### config.mk
export PLATFORM = ihp-sg13g2
export DESIGN_NAME = countdown_clock
export DESIGN_NICKNAME = d
export VERILOG_FILES = /design/src/rtl/countdown_clock_pkg.sv /design/src/rtl/countdown_clock_bcd_digit_down.sv /design/src/rtl/countdown_clock.sv
export SDC_FILE = /design/constraint.sdc
export NUM_CORES = 1
export LEC_CHECK = 0
export BUFFER_PORTS_ARGS = -buffer_cell sg13g2_buf_2
export CAP_MARGIN = 20
export CORE_MARGIN = 25
export CORE_UTILIZATION = 30
export DETAILED_ROUTE_END_ITERATION = 8
export PLACE_DENSITY = 0.46
export SETUP_SLACK_MARGIN = 0.2
export SLEW_MARGIN = 20
export SYNTH_ARGS = -nofsm -noshare
export SYNTH_HDL_FRONTEND = slang
export SYNTH_SLANG_ARGS = --single-unit
### constraint.sdc
create_clock -name clk -period 2.2 [get_ports clk]
set_input_delay 0.11 -clock clk [delete_from_list [all_inputs] [get_ports clk]]
set_output_delay 0.11 -clock clk [all_outputs]
set_load 0.02 [all_outputs]
### src/rtl/countdown_clock_pkg.sv
// Shared definitions for the MM:SS countdown clock: state encoding,
// BCD digit geometry and small conversion helpers.
package countdown_clock_pkg;

  typedef enum logic [1:0] {
    IDLE    = 2'd0,
    RUNNING = 2'd1,
    PAUSED  = 2'd2,
    EXPIRED = 2'd3
  } state_t;

  localparam int DIGIT_W      = 4;
  localparam int DIGIT_MAX    = 9;
  localparam int SEC_TENS_MAX = 5;

  // Two-digit BCD encoding of a value in 0..99.
  function automatic logic [7:0] to_bcd2(input int unsigned value);
    return {4'(value / 10), 4'(value % 10)};
  endfunction

  // Total seconds represented by a packed {mt, mo, st, so} BCD value.
  function automatic logic [12:0] bcd_to_seconds(input logic [15:0] bcd);
    int unsigned mins;
    int unsigned secs;
    mins = int'(bcd[15:12]) * 10 + int'(bcd[11:8]);
    secs = int'(bcd[7:4]) * 10 + int'(bcd[3:0]);
    return 13'(mins * 60 + secs);
  endfunction

endpackage

### src/rtl/countdown_clock_bcd_digit_down.sv
// One BCD digit of the down-counting borrow chain. Produces the digit's
// next value: the clamped load value, a decrement with wrap to MAX, or a hold.
module bcd_digit_down
  import countdown_clock_pkg::*;
#(
  parameter int MAX = DIGIT_MAX
) (
  input  logic [DIGIT_W-1:0] digit,
  input  logic               borrow_in,
  input  logic               load_en,
  input  logic [DIGIT_W-1:0] load_digit,
  output logic [DIGIT_W-1:0] next_digit,
  output logic               borrow_out
);

  localparam logic [DIGIT_W-1:0] MAX_D = DIGIT_W'(MAX);

  // Load takes precedence; otherwise decrement only when borrowed into.
  always_comb begin
    next_digit = digit;
    borrow_out = 1'b0;
    if (load_en) begin
      next_digit = (load_digit > MAX_D) ? MAX_D : load_digit;
    end else if (borrow_in) begin
      if (digit == '0) begin
        next_digit = MAX_D;
        borrow_out = 1'b1;
      end else begin
        next_digit = digit - 1'b1;
      end
    end
  end

endmodule

### src/rtl/countdown_clock.sv
// MM:SS countdown clock. Decrements a BCD value once per incoming tick
// while running, with load/pause/start control, expiry and warning flags.
module countdown_clock
  import countdown_clock_pkg::*;
#(
  parameter int DEFAULT_MIN  = 1,
  parameter int DEFAULT_SEC  = 30,
  parameter int WARN_SECONDS = 10
) (
  input  logic        clk,
  input  logic        reset_n,
  input  logic        tick,
  input  logic        load,
  input  logic [15:0] load_value,
  input  logic        start,
  input  logic        pause,
  output logic [15:0] digits,
  output logic        running,
  output logic        expired,
  output logic        expired_pulse,
  output logic        warning
);

  localparam logic [15:0] RESET_DIGITS =
    {to_bcd2(DEFAULT_MIN), to_bcd2(DEFAULT_SEC)};

  state_t      state_reg, state_next;
  logic [15:0] digits_reg, digits_next;
  logic        expired_pulse_reg, expired_pulse_next;
  logic        dec_en;
  logic [4:0]  borrow;
  logic [12:0] remaining;
  logic        hits_zero;

  // A tick only counts in RUNNING and when neither load nor pause claims the cycle.
  assign dec_en    = (state_reg == RUNNING) && tick && !load && !pause;
  assign borrow[0] = dec_en;

  // Borrow chain, seconds-ones at index 0 up to minutes-tens at index 3.
  generate
    for (genvar gi = 0; gi < 4; gi++) begin : g_digit
      localparam int MAX = (gi == 1) ? SEC_TENS_MAX : DIGIT_MAX;
      bcd_digit_down #(.MAX(MAX)) u_digit (
        .digit      (digits_reg[gi*DIGIT_W +: DIGIT_W]),
        .borrow_in  (borrow[gi]),
        .load_en    (load),
        .load_digit (load_value[gi*DIGIT_W +: DIGIT_W]),
        .next_digit (digits_next[gi*DIGIT_W +: DIGIT_W]),
        .borrow_out (borrow[gi+1])
      );
    end
  endgenerate

  // A borrow out of the top digit would mean decrementing 00:00, which the
  // FSM never allows; it is folded in here so the chain end is not left dangling.
  assign hits_zero = dec_en && (digits_next == 16'h0000) && !borrow[4];

  // Next-state and expiry-pulse decision; load overrides everything.
  always_comb begin
    state_next         = state_reg;
    expired_pulse_next = 1'b0;
    if (load) begin
      state_next = IDLE;
    end else begin
      case (state_reg)
        IDLE: begin
          if (start) begin
            if (digits_reg == 16'h0000) begin
              state_next         = EXPIRED;
              expired_pulse_next = 1'b1;
            end else begin
              state_next = RUNNING;
            end
          end
        end
        RUNNING: begin
          if (pause) begin
            state_next = PAUSED;
          end else if (hits_zero) begin
            state_next         = EXPIRED;
            expired_pulse_next = 1'b1;
          end
        end
        PAUSED: begin
          if (start) begin
            state_next = RUNNING;
          end
        end
        EXPIRED: begin
          state_next = EXPIRED;
        end
        default: state_next = IDLE;
      endcase
    end
  end

  // State, digit and pulse registers with synchronous active-low reset.
  always_ff @(posedge clk) begin
    if (!reset_n) begin
      state_reg         <= IDLE;
      digits_reg        <= RESET_DIGITS;
      expired_pulse_reg <= 1'b0;
    end else begin
      state_reg         <= state_next;
      digits_reg        <= digits_next;
      expired_pulse_reg <= expired_pulse_next;
    end
  end

  assign remaining     = bcd_to_seconds(digits_reg);
  assign digits        = digits_reg;
  assign running       = (state_reg == RUNNING);
  assign expired       = (state_reg == EXPIRED);
  assign expired_pulse = expired_pulse_reg;
  assign warning       = ((state_reg == RUNNING) || (state_reg == PAUSED)) &&
                         (remaining != 13'd0) &&
                         (remaining <= 13'(WARN_SECONDS));

endmodule

### ihp-sg13g2_excerpts/config.mk
# From ihp-sg13g2/config.mk (excerpt)
# The design's config.mk overrides what is set with ?=.
export DONT_USE_CELLS += \
sg13g2_lgcp_1 \
sg13g2_sighold \
sg13g2_slgcp_1 \
sg13g2_dfrbp_2
export IO_PLACER_V ?= Metal2
export IO_PLACER_H ?= Metal3
export CORE_MARGIN ?= 17.5
export PLACE_DENSITY ?= 0.65
export MIN_ROUTING_LAYER    ?= Metal2
export MAX_ROUTING_LAYER    ?= Metal5
### ihp-sg13g2_excerpts/tech.lef
# From ihp-sg13g2/lef/sg13g2_tech.lef (excerpt)
LAYER Metal1
  TYPE ROUTING ;
  DIRECTION HORIZONTAL ;
  PITCH 0.42 ;
  WIDTH 0.16 ;
END Metal1
LAYER Metal2
  TYPE ROUTING ;
  DIRECTION VERTICAL ;
  PITCH 0.48 ;
  WIDTH 0.20 ;
END Metal2
LAYER Metal3
  TYPE ROUTING ;
  DIRECTION HORIZONTAL ;
  PITCH 0.42 ;
  WIDTH 0.20 ;
END Metal3
LAYER Metal4
  TYPE ROUTING ;
  DIRECTION VERTICAL ;
  PITCH 0.48 ;
  WIDTH 0.20 ;
END Metal4
LAYER Metal5
  TYPE ROUTING ;
  DIRECTION HORIZONTAL ;
  PITCH 0.42 ;
  WIDTH 0.20 ;
END Metal5
# From ihp-sg13g2/lef/sg13g2_stdcell.lef (excerpt)
SITE CoreSite
  CLASS CORE ;
  SIZE 0.48 BY 3.78 ;
END CoreSite
### ihp-sg13g2_excerpts/setRC.tcl
# From ihp-sg13g2/setRC.tcl (excerpt)
# Resistance in kohm and capacitance in pF, per um of wire. Final timing uses extracted values instead.
set_layer_rc -layer Metal2 -resistance 2.53519E-03 -capacitance 1.69121E-04
set_layer_rc -layer Metal3 -resistance 1.54329E-03 -capacitance 1.82832E-04
set_layer_rc -layer Metal4 -resistance 6.31424E-04 -capacitance 1.66454E-04
set_layer_rc -layer Metal5 -resistance 6.84051E-04 -capacitance 8.57431E-05
set_wire_rc -signal -resistance 2.07259E-03 -capacitance 1.73072E-04
set_wire_rc -clock -resistance 2.48603E-03 -capacitance 1.44812E-04
### ihp-sg13g2_excerpts/cells.lib
/* Parts of the Liberty data used for synthesis and timing (excerpt, values as in the source). It
   holds, for a selection of cell families, the type with the most instances after synthesis of run
   1. Some cells of the worst setup path after layout of run 1 are included. Some of that path's
   arcs have their delay table, in full. Where several tables fit an arc's edges, the slowest sets
   its delay; tables that set no delay on this path are left out. Other cells, attributes and tables
   are omitted. */
/* ihp-sg13g2/lib/sg13g2_stdcell_typ_1p20V_25C.lib */
library (sg13g2_stdcell_typ_1p20V_25C) {
  delay_model : table_lookup;
  capacitive_load_unit (1,pf);
  leakage_power_unit : "1pW";
  time_unit : "1ns";
  voltage_unit : "1V";
  nom_temperature : 25;
  nom_voltage : 1.2;
  operating_conditions (sg13g2_stdcell_typ_1p20V_25C) {
    process : 1;
    temperature : 25;
    voltage : 1.2;
  }
  lu_table_template (TIMING_DELAY_7x7ds1) {
    variable_1 : input_net_transition;
    variable_2 : total_output_net_capacitance;
  }
  cell (sg13g2_a21oi_1) {
    area : 9.072;
    cell_leakage_power : 114.477;
    pin (Y) {
      direction : "output";
      function : "!((A1*A2)+B1)";
    }
    pin (A1) {
      direction : "input";
      capacitance : 0.00301392;
    }
    pin (A2) {
      direction : "input";
      capacitance : 0.00304949;
    }
    pin (B1) {
      direction : "input";
      capacitance : 0.00287829;
    }
  }
  cell (sg13g2_buf_1) {
    area : 7.2576;
    pin (X) {
      direction : "output";
      function : "A";
      timing () {
        related_pin : "A";
        timing_sense : positive_unate;
        timing_type : combinational;
        cell_rise (TIMING_DELAY_7x7ds1) {
          index_1 ("0.0186, 0.0966, 0.174, 0.3294, 0.6408, 1.263, 2.5074");
          index_2 ("0.001, 0.0234, 0.039, 0.0648, 0.108, 0.18, 0.3");
          values ( \
            "0.0497009, 0.115315, 0.158891, 0.230819, 0.350969, 0.551218, 0.884669", \
            "0.0829743, 0.149228, 0.192875, 0.26469, 0.385024, 0.585176, 0.91895", \
            "0.103788, 0.170779, 0.214343, 0.286279, 0.406452, 0.606907, 0.940268", \
            "0.132908, 0.202704, 0.246186, 0.317797, 0.437829, 0.63809, 0.971759", \
            "0.172056, 0.249008, 0.292117, 0.363637, 0.483223, 0.683356, 1.01661", \
            "0.224761, 0.315172, 0.358203, 0.429152, 0.5489, 0.747993, 1.08054", \
            "0.295565, 0.406667, 0.45348, 0.525325, 0.64542, 0.845755, 1.1786" \
          );
        }
      }
    }
    pin (A) {
      direction : "input";
      capacitance : 0.00226339;
    }
  }
  cell (sg13g2_nand2_1) {
    area : 7.2576;
    cell_leakage_power : 81.2456;
    pin (Y) {
      direction : "output";
      function : "!(A*B)";
    }
    pin (A) {
      direction : "input";
      capacitance : 0.00288593;
    }
    pin (B) {
      direction : "input";
      capacitance : 0.00297812;
    }
  }
  cell (sg13g2_nor2_1) {
    area : 7.2576;
    cell_leakage_power : 82.9235;
    pin (Y) {
      direction : "output";
      function : "!(A+B)";
    }
    pin (A) {
      direction : "input";
      capacitance : 0.00304068;
    }
    pin (B) {
      direction : "input";
      capacitance : 0.00291906;
    }
  }
  cell (sg13g2_o21ai_1) {
    area : 9.072;
    cell_leakage_power : 126.64;
    pin (Y) {
      direction : "output";
      function : "!((A1+A2)*B1)";
      timing () {
        related_pin : "B1";
        timing_sense : negative_unate;
        timing_type : combinational;
        when : "(!A1 * A2)";
        cell_fall (TIMING_DELAY_7x7ds1) {
          index_1 ("0.0186, 0.0966, 0.174, 0.3294, 0.6408, 1.263, 2.5074");
          index_2 ("0.001, 0.0234, 0.039, 0.0648, 0.108, 0.18, 0.3");
          values ( \
            "0.0305325, 0.125421, 0.189685, 0.295857, 0.473533, 0.769475, 1.2627", \
            "0.0513187, 0.164905, 0.230136, 0.336448, 0.514298, 0.81075, 1.30396", \
            "0.0623565, 0.198658, 0.268314, 0.376429, 0.554242, 0.850408, 1.34397", \
            "0.0764785, 0.250706, 0.332275, 0.450627, 0.633447, 0.929889, 1.42266", \
            "0.0946925, 0.325776, 0.429484, 0.57201, 0.778373, 1.08925, 1.58432", \
            "0.116567, 0.429012, 0.565673, 0.750947, 1.00547, 1.36629, 1.89842", \
            "0.139551, 0.558188, 0.747135, 0.995308, 1.33004, 1.78661, 2.42144" \
          );
        }
      }
    }
    pin (A1) {
      direction : "input";
      capacitance : 0.00337155;
    }
    pin (A2) {
      direction : "input";
      capacitance : 0.0033406;
    }
    pin (B1) {
      direction : "input";
      capacitance : 0.00320963;
    }
  }
  cell (sg13g2_xnor2_1) {
    area : 14.5152;
    cell_leakage_power : 194.767;
    pin (Y) {
      direction : "output";
      function : "!(A^B)";
    }
    pin (A) {
      direction : "input";
      capacitance : 0.00562179;
    }
    pin (B) {
      direction : "input";
      capacitance : 0.00508831;
    }
  }
}
**Use of the excerpt's cells after synthesis of run 1**

Instances and area:

| cell type | number | area of all instances (um^2) |
|---|---|---|
| o21ai_1 | 71 | 644.1 |
| nor2_1 | 52 | 377.4 |
| xnor2_1 | 42 | 609.6 |
| nand2_1 | 42 | 304.8 |
| a21oi_1 | 35 | 317.5 |
| buf_1 | 24 | 174.2 |
| types not in the excerpt (30) | 253 | 3602.9 |
| all cells | 519 | 6030.6 |

**Slew, load and delay along the final worst setup path of run 1**

With extracted wires. A load is pins plus wire; the timer also models wire resistance, so a delay can differ from the table's value at that load.

- Path type: reg2out
- Launch clock arrival: 0.1392 ns

Arc by arc:

| cell type | pins | edge in and out | input wire delay (ns) | input transition (ns) | output load (pF) | arc delay (ns) | arrival at the output (ns) |
|---|---|---|---|---|---|---|---|
| dfrbpq_2 | CLK->Q | rise->rise | 0.0000 | 0.0256 | 0.0331 | 0.2207 | 0.3599 |
| xor2_1 | B->X | rise->rise | 0.0007 | 0.0779 | 0.0170 | 0.1913 | 0.5519 |
| buf_2 | A->X | rise->rise | 0.0003 | 0.1634 | 0.0079 | 0.1253 | 0.6776 |
| buf_1 | A->X | rise->rise | 0.0000 | 0.0339 | 0.0067 | 0.0730 | 0.7507 |
| mux2_1 | S->X | rise->fall | 0.0001 | 0.0368 | 0.0125 | 0.1802 | 0.9309 |
| nand2_1 | A->Y | fall->rise | 0.0002 | 0.0616 | 0.0034 | 0.0424 | 0.9735 |
| and4_2 | D->X | rise->rise | 0.0000 | 0.0323 | 0.0214 | 0.2168 | 1.1904 |
| xnor2_1 | A->Y | rise->rise | 0.0006 | 0.0762 | 0.0066 | 0.1130 | 1.3040 |
| xnor2_1 | A->Y | rise->rise | 0.0000 | 0.0922 | 0.0136 | 0.1573 | 1.4614 |
| mux2_1 | S->X | rise->fall | 0.0002 | 0.1401 | 0.0040 | 0.1926 | 1.6542 |
| nor3_1 | C->Y | fall->rise | 0.0000 | 0.0380 | 0.0038 | 0.0862 | 1.7404 |
| buf_2 | A->X | rise->rise | 0.0000 | 0.0872 | 0.0159 | 0.1121 | 1.8525 |
| o21ai_1 | B1->Y | rise->fall | 0.0002 | 0.0448 | 0.0048 | 0.0549 | 1.9076 |
| a221oi_1 | B1->Y | fall->rise | 0.0000 | 0.0630 | 0.0079 | 0.1726 | 2.0803 |
| a21oi_2 | A2->Y | rise->fall | 0.0001 | 0.1629 | 0.0070 | 0.0996 | 2.1800 |
| nor4_2 | B->Y | fall->rise | 0.0001 | 0.0561 | 0.0032 | 0.1316 | 2.3117 |
| buf_2 | A->X | rise->rise | 0.0000 | 0.0982 | 0.0244 | 0.1300 | 2.4418 |

- Arrival: 2.4423 ns
- Required time: 2.0900 ns
- Path slack: -0.3523 ns

==> out/summary.txt, run 1 <==
unrepaired setup endpoints after global routing: true
critical path class: reg2out
Largest register FFs: 16
post-layout util: 0.390
Gate Count Post-Synth: 519
largest net degree at the start of global routing: 9
Num Clock Sinks: 19
Metal2 wire length: 8910 um
initial cell density of the core: 0.306
worst r2r src: digits[3]
Yosys reg bits: 19
IO Count: 42
first-pass GRT wire length: 25800 um
Max VDD drop: 0.00528 V
final wirelength: 16300 um
total global routing track utilization: 0.0592
relative slew slack: 0.903
max-cap check violation count: 0
TritonCTS clock tree: done
Placeable Area: 19700 um2
DR WL Metal4: 302 um
hold endpoint: state_reg[0]
syn avg cell area: 11.6 um2
maximum fanout along the worst path: 6
DR vias/cell: 5.73
area share of the largest cell type after synthesis: 0.154
max-fanout violation count: 0
final non-filler cell area: 7690 um2
Metal3 wire len: 7060 um
HPWL Detailed: 13700 um
worst skew pair latency: 0.14 ns
vias after detailed routing: 4191
Die Footprint: 36800 um2
PortBufs: 41
Area growth syn-to-layout: 27.5%
top layer in use: Metal4
Routed Antenna Nets: 0
HP Start: pause
slew of the pin with the lowest slew margin: 0.243 ns
R2R Setup Slk: 0.29 ns
layout net count: 752
FP Rows: 37
setup ws final: -0.352 ns
fraction of layout cells with a size suffix above 1: 0.152
grt total ovfl: 0
Max Clk Rate: 392 MHz
setup violators final: 1
CP Launch Type: flop
RR Endpoint: expired_pulse
Hold Path Stages: 2
Hold WC Path Type: in2reg
placed cell area: 7280 um2
maximum clock path buffer count: 2
placer congestion estimate: 0.514
Reg clk slew, reported paths: 0.03 ns
die height: 192 um
Clock Skew: 0.00453 ns
worst slack on hold paths: 0.144 ns
htree depth: 2
vias in the first global route: 4170
Fillers: 1376
Leak: 768 nW
Synth area leaders: dfrbpq_1, o21ai_1, xnor2_1
synth warn: 1
failing checks: negative setup slack
status: finished with violations
first drt pass iteration count: 4
min Tclk post-route: 2.55 ns
crit end category: output pin
Worst EP required: 2.09 ns
Tcrit/Tclk final: 1.16
Initial DRC Count: 240
Pins Over Slew Limit: 0
Cell Pwr Density: 223 nW/um2
Final Hold Fails: 0
Hold Buf Count CTS: 0
die width: 192 um
DR WL/cell: 22.3 um
initial antenna violation count: 0
Root Buffer: buf_8
Register-to-Register Path Depth: 12
antenna diode count: 0
Critical Path AT: 2.44 ns
Unique masters post-synth: 36
TAP cells: 0
cell taking the most area after synthesis: dfrbpq_1
DRC: 0
Syn Std Cell Area: 6030 um2
register area share after synthesis: 0.154
TritonCTS buffer count: 5
[synth_stat cells (all sizes together)]
master / number
nand3: 14
a21o: 18
inv: 21
or2: 12
and4: 4
and2: 26
nor4: 4
dfrbpq: 19
o21ai: 71
buf: 44
nor2b: 5
xnor2: 42
mux2: 9
a21oi: 35
nand3b: 8
nand4: 5
or4: 4
nor3: 23
nand2b: 9
and3: 5
xor2: 12
tiehi: 1
nand2: 43
nor2: 52
a22oi: 13
a221oi: 17
or3: 3
[final cells by class]
type                            count  area [um2]  area share
Clock inverter                      1        5.44    0.000708
Sequential cell                    19         949       0.123
Tie cell                           19         138      0.0179
Inverter                           21         114      0.0149
Timing Repair Buffer              230        1830       0.238
Clock buffer                        7         132      0.0172
Multi-Input combinational cell    434        4520       0.588
[cells in the final DEF, fill, tap and decap left out, types with 20 or more instances in the layout]
master	count
buf_1	157
a21oi_1	33
o21ai_1	71
buf_2	71
and2_1	25
xnor2_1	42
nor2_1	48
nand2_1	40
nor3_1	20
inv_1	22
[critical path: stages (launching register included)]
cell and delay (ns):
dfrbpq_2 0.22, xor2_1 0.19, buf_2 0.13, buf_1 0.07
mux2_1 0.18, nand2_1 0.04, and4_2 0.22, xnor2_1 0.11
xnor2_1 0.16, mux2_1 0.19, nor3_1 0.09, buf_2 0.11
o21ai_1 0.05, a221oi_1 0.17, a21oi_2 0.10, nor4_2 0.13
buf_2 0.13
[power by group]
part	switching [mW]	total, mW	internal (mW)
Sequential	0.0154	0.499	0.483
Clock	0.101	0.281	0.179
Combinational	0.502	0.936	0.434
[worst max path at each step]
| stage | from | end | slack [ns] | cells past startpoint |
|---|---|---|---|---|
| 3_5_place_dp | digits[10] | warning | -0.26 | 15 |
| 5_1_grt | digits[14] | warning | -0.56 | 17 |
| 6_report | digits[14] | warning | -0.35 | 16 |
| 4_1_cts | digits[10] | warning | -0.31 | 16 |
| 2_1_floorplan | digits[15] | warning | -0.15 | 15 |
| 3_3_place_gp | digits[13] | warning | -0.19 | 16 |
[logic make-up (layout without fill, tap and decap cells)]
group           after synthesis  count (layout)  share of synthesized area
compound gates              154             154                      0.262
xor+xnor                     54              54                      0.130
buf+inv                      65             259                      0.105
flops                        19              19                      0.154
mux                           9               9                     0.0274
other cells                   1              19                    0.00120
simple gates                217             217                      0.321
[per-stage QoR]
step	power, mW	setup slack, ns	instances	setup TNS (ns)
2_1_floorplan	1.11	-0.146	537	-0.146
3_3_place_gp	1.37	-0.191	699	-0.191
3_5_place_dp	1.39	-0.263	699	-0.263
4_1_cts	1.70	-0.314	721	-0.314
5_1_grt	1.84	-0.565	731	-0.565
6_report	1.72	-0.352	731	-0.352
[what timing repair did]
item                                    CTS  global route
setup buffers                            14            10
pin swaps                                18            17
resized for setup                        11            16
endpoints found under the setup margin    3             3
hold endpoints to repair                  0             0
[layer usage]
layer	track usage	up-vias
Metal3	0.0916	71
Metal4	0	0
Metal1	-	2222
Metal5	0	-
Metal2	0.152	1898
No activity file was read; power rests on OpenSTA's default activity.
==> inputs of run 2 (changes only) <==
==> constraint.sdc (replaced) <==
create_clock -name clk -period 2.2 [get_ports clk]
set_input_delay 0.22 -clock clk [delete_from_list [all_inputs] [get_ports clk]]
set_output_delay 0.22 -clock clk [all_outputs]
set_load 0.02 [all_outputs]
==> run 2 against run 1 <==
  * The run still ends with negative setup slack unresolved
  * Utilization grew 1.4 points
  * Clock skew about the same
  * Combinational power grew 6.0%
  * Count of clock-buffer cells in the layout unchanged
  * Non-clock buffer count increased by 22
  * Routed wire length grew 2.0%
  * Clock power hardly changed
  * Design area grew 3.6%
  * Die area unchanged
  * Sequential share of layout area down 0.50 points
  * Sequential power is essentially flat
  * Register-to-register slack barely moved
  * Largest cell class unchanged
  * Highest routed layer unchanged
==> out/summary.txt, run 2 (synthesis results as in run 1) <==
sequential cell area: 943 um2
Area growth syn-to-layout: 32.1%
Leak: 754 nW
initial antenna violation count: 0
DRC: 0
Fillers: 1368
setup ws final: -0.444 ns
setup TNS: -0.444 ns
worst r2r src: digits[4]
CP Launch Type: flop
Worst EP required: 1.98 ns
Pins Over Slew Limit: 0
IO Count: 42
max-cap check violation count: 0
Reg clk slew, reported paths: 0.03 ns
DR WL/cell: 22.0 um
final wirelength: 16600 um
worst skew pair latency: 0.15 ns
most frequent cells in the layout: buf_1, buf_2, o21ai_1
Num Clock Sinks: 19
max-fanout violation count: 0
Max VDD drop: 0.00239 V
total global routing track utilization: 0.0600
grt total ovfl: 0
maximum fanout along the worst path: 6
Metal3 wire len: 7090 um
Die Footprint: 36800 um2
unrepaired setup endpoints after global routing: true
maximum clock path buffer count: 2
Placeable Area: 19700 um2
Initial DRC Count: 243
HPWL Detailed: 13800 um
Cell Pwr Density: 223 nW/um2
Tcrit/Tclk final: 1.20
TritonCTS clock tree: done
Root Buffer: buf_8
slew of the pin with the lowest slew margin: 0.226 ns
layout net count: 774
relative slew slack: 0.910
DR vias/cell: 5.63
vias after detailed routing: 4237
most common cell after layout, fill and taps aside: buf_1
die height: 192 um
Max Clk Rate: 378 MHz
placer congestion estimate: 0.511
Hold WC Path Type: in2reg
Critical Path AT: 2.42 ns
fraction of layout cells with a size suffix above 1: 0.167
DR WL Metal4: 383 um
TritonCTS buffer count: 5
vias in the first global route: 4394
first drt pass iteration count: 4
Tot Pwr: 1.77 mW
Largest register FFs: 16
htree depth: 2
first-pass GRT wire length: 26000 um
status: finished with violations
FP Rows: 37
multi-input logic area: 4580 um2
worst setup path startpoint: digits[12]
R2R Setup Slk: 0.29 ns
Final Hold Fails: 0
Clock Skew: 0.00469 ns
RR Endpoint: state_reg[1]
Routed Antenna Nets: 0
die width: 192 um
min Tclk post-route: 2.64 ns
end of the critical path: warning
setup violators final: 1
failing checks: negative setup slack
TAP cells: 0
antenna diode count: 0
initial cell density of the core: 0.306
Metal2 wire length: 9130 um
largest net degree at the start of global routing: 9
critical path class: reg2out
Register-to-Register Path Depth: 12
crit end category: output pin
PortBufs: 41
run 2: routing by layer:
metal   vias up  track usage  share of wire
Metal2     1910        0.152           0.55
Metal5        -            0              0
Metal1     2267            -              -
Metal4        0      0.00122          0.023
Metal3       60       0.0934           0.43
run 2: metrics by stage:
| step | instances | worst slack (ns) | utilization | cell area (um2) | hold WS [ns] |
|---|---|---|---|---|---|
| 6_report | 753 | -0.444 | 0.404 | 7970 | 0.230 |
| 2_1_floorplan | 537 | -0.256 | - | 6180 | 0.291 |
| 4_1_cts | 731 | -0.406 | 0.388 | 7670 | 0.219 |
| 3_3_place_gp | 707 | -0.388 | 0.372 | 7340 | 0.380 |
| 5_1_grt | 753 | -0.617 | 0.404 | 7970 | 0.232 |
| 3_5_place_dp | 707 | -0.429 | 0.372 | 7340 | 0.376 |
run 2: worst min path at each step:
stage                     start      endpoint  slack (ns)  cells after the start
after floorplan           pause  state_reg[0]        0.29                      1
after global placement    pause  state_reg[0]        0.38                      2
after detailed placement  pause  state_reg[0]        0.38                      2
after CTS                 pause  state_reg[0]        0.22                      2
after global routing      pause  state_reg[0]        0.23                      2
final                     pause  state_reg[0]        0.23                      2
run 2: area by class of cell:
type | count | share of cell area
multi-input cells | 434 | 0.575
repair buffers | 252 | 0.258
flip-flops and latches | 19 | 0.118
tie cells | 19 | 0.0173
clock buffers | 7 | 0.0166
inverters | 21 | 0.0143
clock inverters | 1 | 0.000683
run 2: what timing repair did:
action                                  4_1_cts  5_1_grt
pin swaps                                    26       40
resized for setup                            15       30
endpoints found under the setup margin        3        3
setup buffers                                16       22
hold buffers                                  0        0
run 2: power breakdown:
part,total [mW],switching (mW),internal (mW)
registers,0.498,0.0152,0.482
clock network,0.284,0.104,0.179
logic,0.992,0.520,0.472
total,1.77,0.640,1.13
run 2: critical path, stage by stage, from the launching register on:
cell and delay (ns):
dfrbpq_2 0.24, buf_8 0.10, nand2_2 0.05, xnor2_1 0.14
and4_1 0.23, buf_1 0.09, buf_2 0.09, mux2_1 0.11
a221oi_1 0.10, buf_1 0.10, or3_1 0.16, mux2_1 0.15
a221oi_1 0.19, and3_1 0.18, buf_1 0.09, a21oi_2 0.03
nor4_2 0.09, buf_2 0.13
==> inputs of run 3 (changes only) <==
- PLACE_DENSITY: 0.46 -> 0.44
- SLEW_MARGIN: 20 -> unset
- clock period: 2.2 -> 3.3 ns (I/O delays scaled with it)
==> run 3 against run 2 <==
  * The flow now finishes without violations
  * Non-clock buffer count decreased by 137
  * Sequential share of layout area increased by 1.9 points
  * Design area decreased by 15%
  * Register-to-register slack improved by 0.75 ns
  * Global-route usage decreased by 0.38 points
  * Die area unchanged
  * Critical endpoint unchanged
  * Worst hold slack improved by 0.11 ns
  * Count of clock-buffer cells in the layout decreased by 2
==> out/summary.txt, run 3 (synthesis results as in run 1) <==
status: completed
Num Clock Sinks: 19
min Tclk post-route: 2.91 ns
setup violators final: 0
TritonCTS buffer count: 5
initial cell density of the core: 0.306
slew of the pin with the lowest slew margin: 0.309 ns
sequential cell area: 938 um2
Root Buffer: buf_8
FP Rows: 37
critical path class: reg2out
die height: 192 um
RR Endpoint: state_reg[1]
multi-input logic area: 4500 um2
worst r2r src: state_reg[0]
Reg clk slew, reported paths: 0.03 ns
die width: 192 um
Area growth syn-to-layout: 12.8%
Initial DRC Count: 207
Critical Path AT: 2.58 ns
most common cell after layout, fill and taps aside: o21ai_1
initial antenna violation count: 0
Cell Pwr Density: 158 nW/um2
Placed Cells incl. Taps: 576
first drt pass iteration count: 4
HP Start: pause
first-pass GRT wire length: 24200 um
Hold Path Stages: 2
final wirelength: 15800 um
Register-to-Register Path Depth: 11
placer congestion estimate: 0.505
final non-filler cell area: 6800 um2
Leak: 825 nW
Routed Antenna Nets: 0
setup TNS: 0 ns
max-fanout violation count: 0
Placeable Area: 19700 um2
TritonCTS clock tree: done
largest net degree at the start of global routing: 9
Die Footprint: 36800 um2
worst skew pair latency: 0.14 ns
Final Hold Fails: 0
DR WL/cell: 25.8 um
Post-Layout Cell Count: 614
Clock Skew: 0.00472 ns
TAP cells: 0
Tcrit/Tclk final: 0.883
Largest register FFs: 16
hold endpoint: state_reg[0]
vias after detailed routing: 3903
DRC: 0
Max Clk Rate: 343 MHz
fraction of layout cells with a size suffix above 1: 0.132
post-layout util: 0.345
maximum fanout along the worst path: 8
most frequent cells in the layout: o21ai_1, buf_2, buf_1
IO Count: 42
placed cell area: 6330 um2
R2R Setup Slk: 1.04 ns
Hold WC Path Type: in2reg
htree depth: 2
DR vias/cell: 6.36
Pins Over Slew Limit: 0
Worst EP required: 2.97 ns
relative slew slack: 0.877
unrepaired setup endpoints after global routing: false
HPWL Detailed: 12800 um
CP Launch Type: flop
crit end category: output pin
Tot Pwr: 1.07 mW
maximum clock path buffer count: 2
PortBufs: 41
total global routing track utilization: 0.0562
vias in the first global route: 3841
grt total ovfl: 0
Fillers: 1380
antenna diode count: 0
layout net count: 637
max-cap check violation count: 0
Max VDD drop: 0.00209 V
## run 3: cell types whose count changed in the layout (fill, tap and decap cells not counted), moves of 3 or more
cell / previous run / this run
dfrbpq_2: 7 / 4
nor2_2: 6 / 1
buf_2: 76 / 55
a21oi_1: 29 / 32
nor3_1: 19 / 22
nand2_1: 37 / 42
nand2_2: 6 / 1
buf_1: 170 / 55
nor3_2: 4 / 1
dfrbpq_1: 12 / 15
a21oi_2: 6 / 3
nor2_1: 46 / 51
## run 3: cell type report
cell class | count | share of cell area
repair buffers | 115 | 0.145
tie cells | 19 | 0.0203
clock inverters | 1 | 0.000800
inverters | 21 | 0.0168
multi-input cells | 434 | 0.662
clock buffers | 5 | 0.0173
flip-flops and latches | 19 | 0.138
## run 3: what timing repair did
action,4_1_cts,5_1_grt
endpoints found under the setup margin,1,1
resized for setup,0,24
setup buffers,3,29
pin swaps,2,18
hold buffers,0,0
## run 3: worst max path at each step
stage / slack [ns] / end / startpoint / cells after the start
floorplan: 0.67 / warning / digits[15] / 15
global placement: 0.26 / warning / digits[14] / 15
detailed placement: 0.24 / warning / digits[10] / 14
CTS: 0.21 / warning / digits[10] / 13
global route: 0.18 / warning / digits[12] / 18
finish: 0.39 / warning / digits[14] / 15
## run 3: layer usage
metal   up-vias  track usage  wire length [um]
Metal5        -            0                 0
Metal4        0            0               722
Metal3       99       0.0905              7100
Metal2     1814        0.140              8000
Metal1     1990            -                 -
## run 3: through the flow
step | setup WS [ns] | hold WS [ns]
after floorplan | 0.672 | 0.352
after global placement | 0.260 | 0.333
after detailed placement | 0.238 | 0.336
after CTS | 0.213 | 0.333
after global routing | 0.177 | 0.343
final | 0.386 | 0.338
## run 3: worst max-delay path: stages (launching register included)
cell and delay (ns):
dfrbpq_2 0.24, xor2_1 0.18, buf_4 0.16, and2_1 0.12
a22oi_1 0.11, buf_2 0.13, buf_2 0.09, a221oi_1 0.24
xor2_1 0.23, a21oi_1 0.07, a21o_2 0.18, a21o_1 0.14
a221oi_1 0.17, a21oi_1 0.11, nor4_2 0.14, buf_2 0.13
## run 3: report_power, final
part / switching (mW) / internal [mW]
clock: 0.0647 / 0.112
combinational: 0.313 / 0.250
sequential: 0.0109 / 0.321
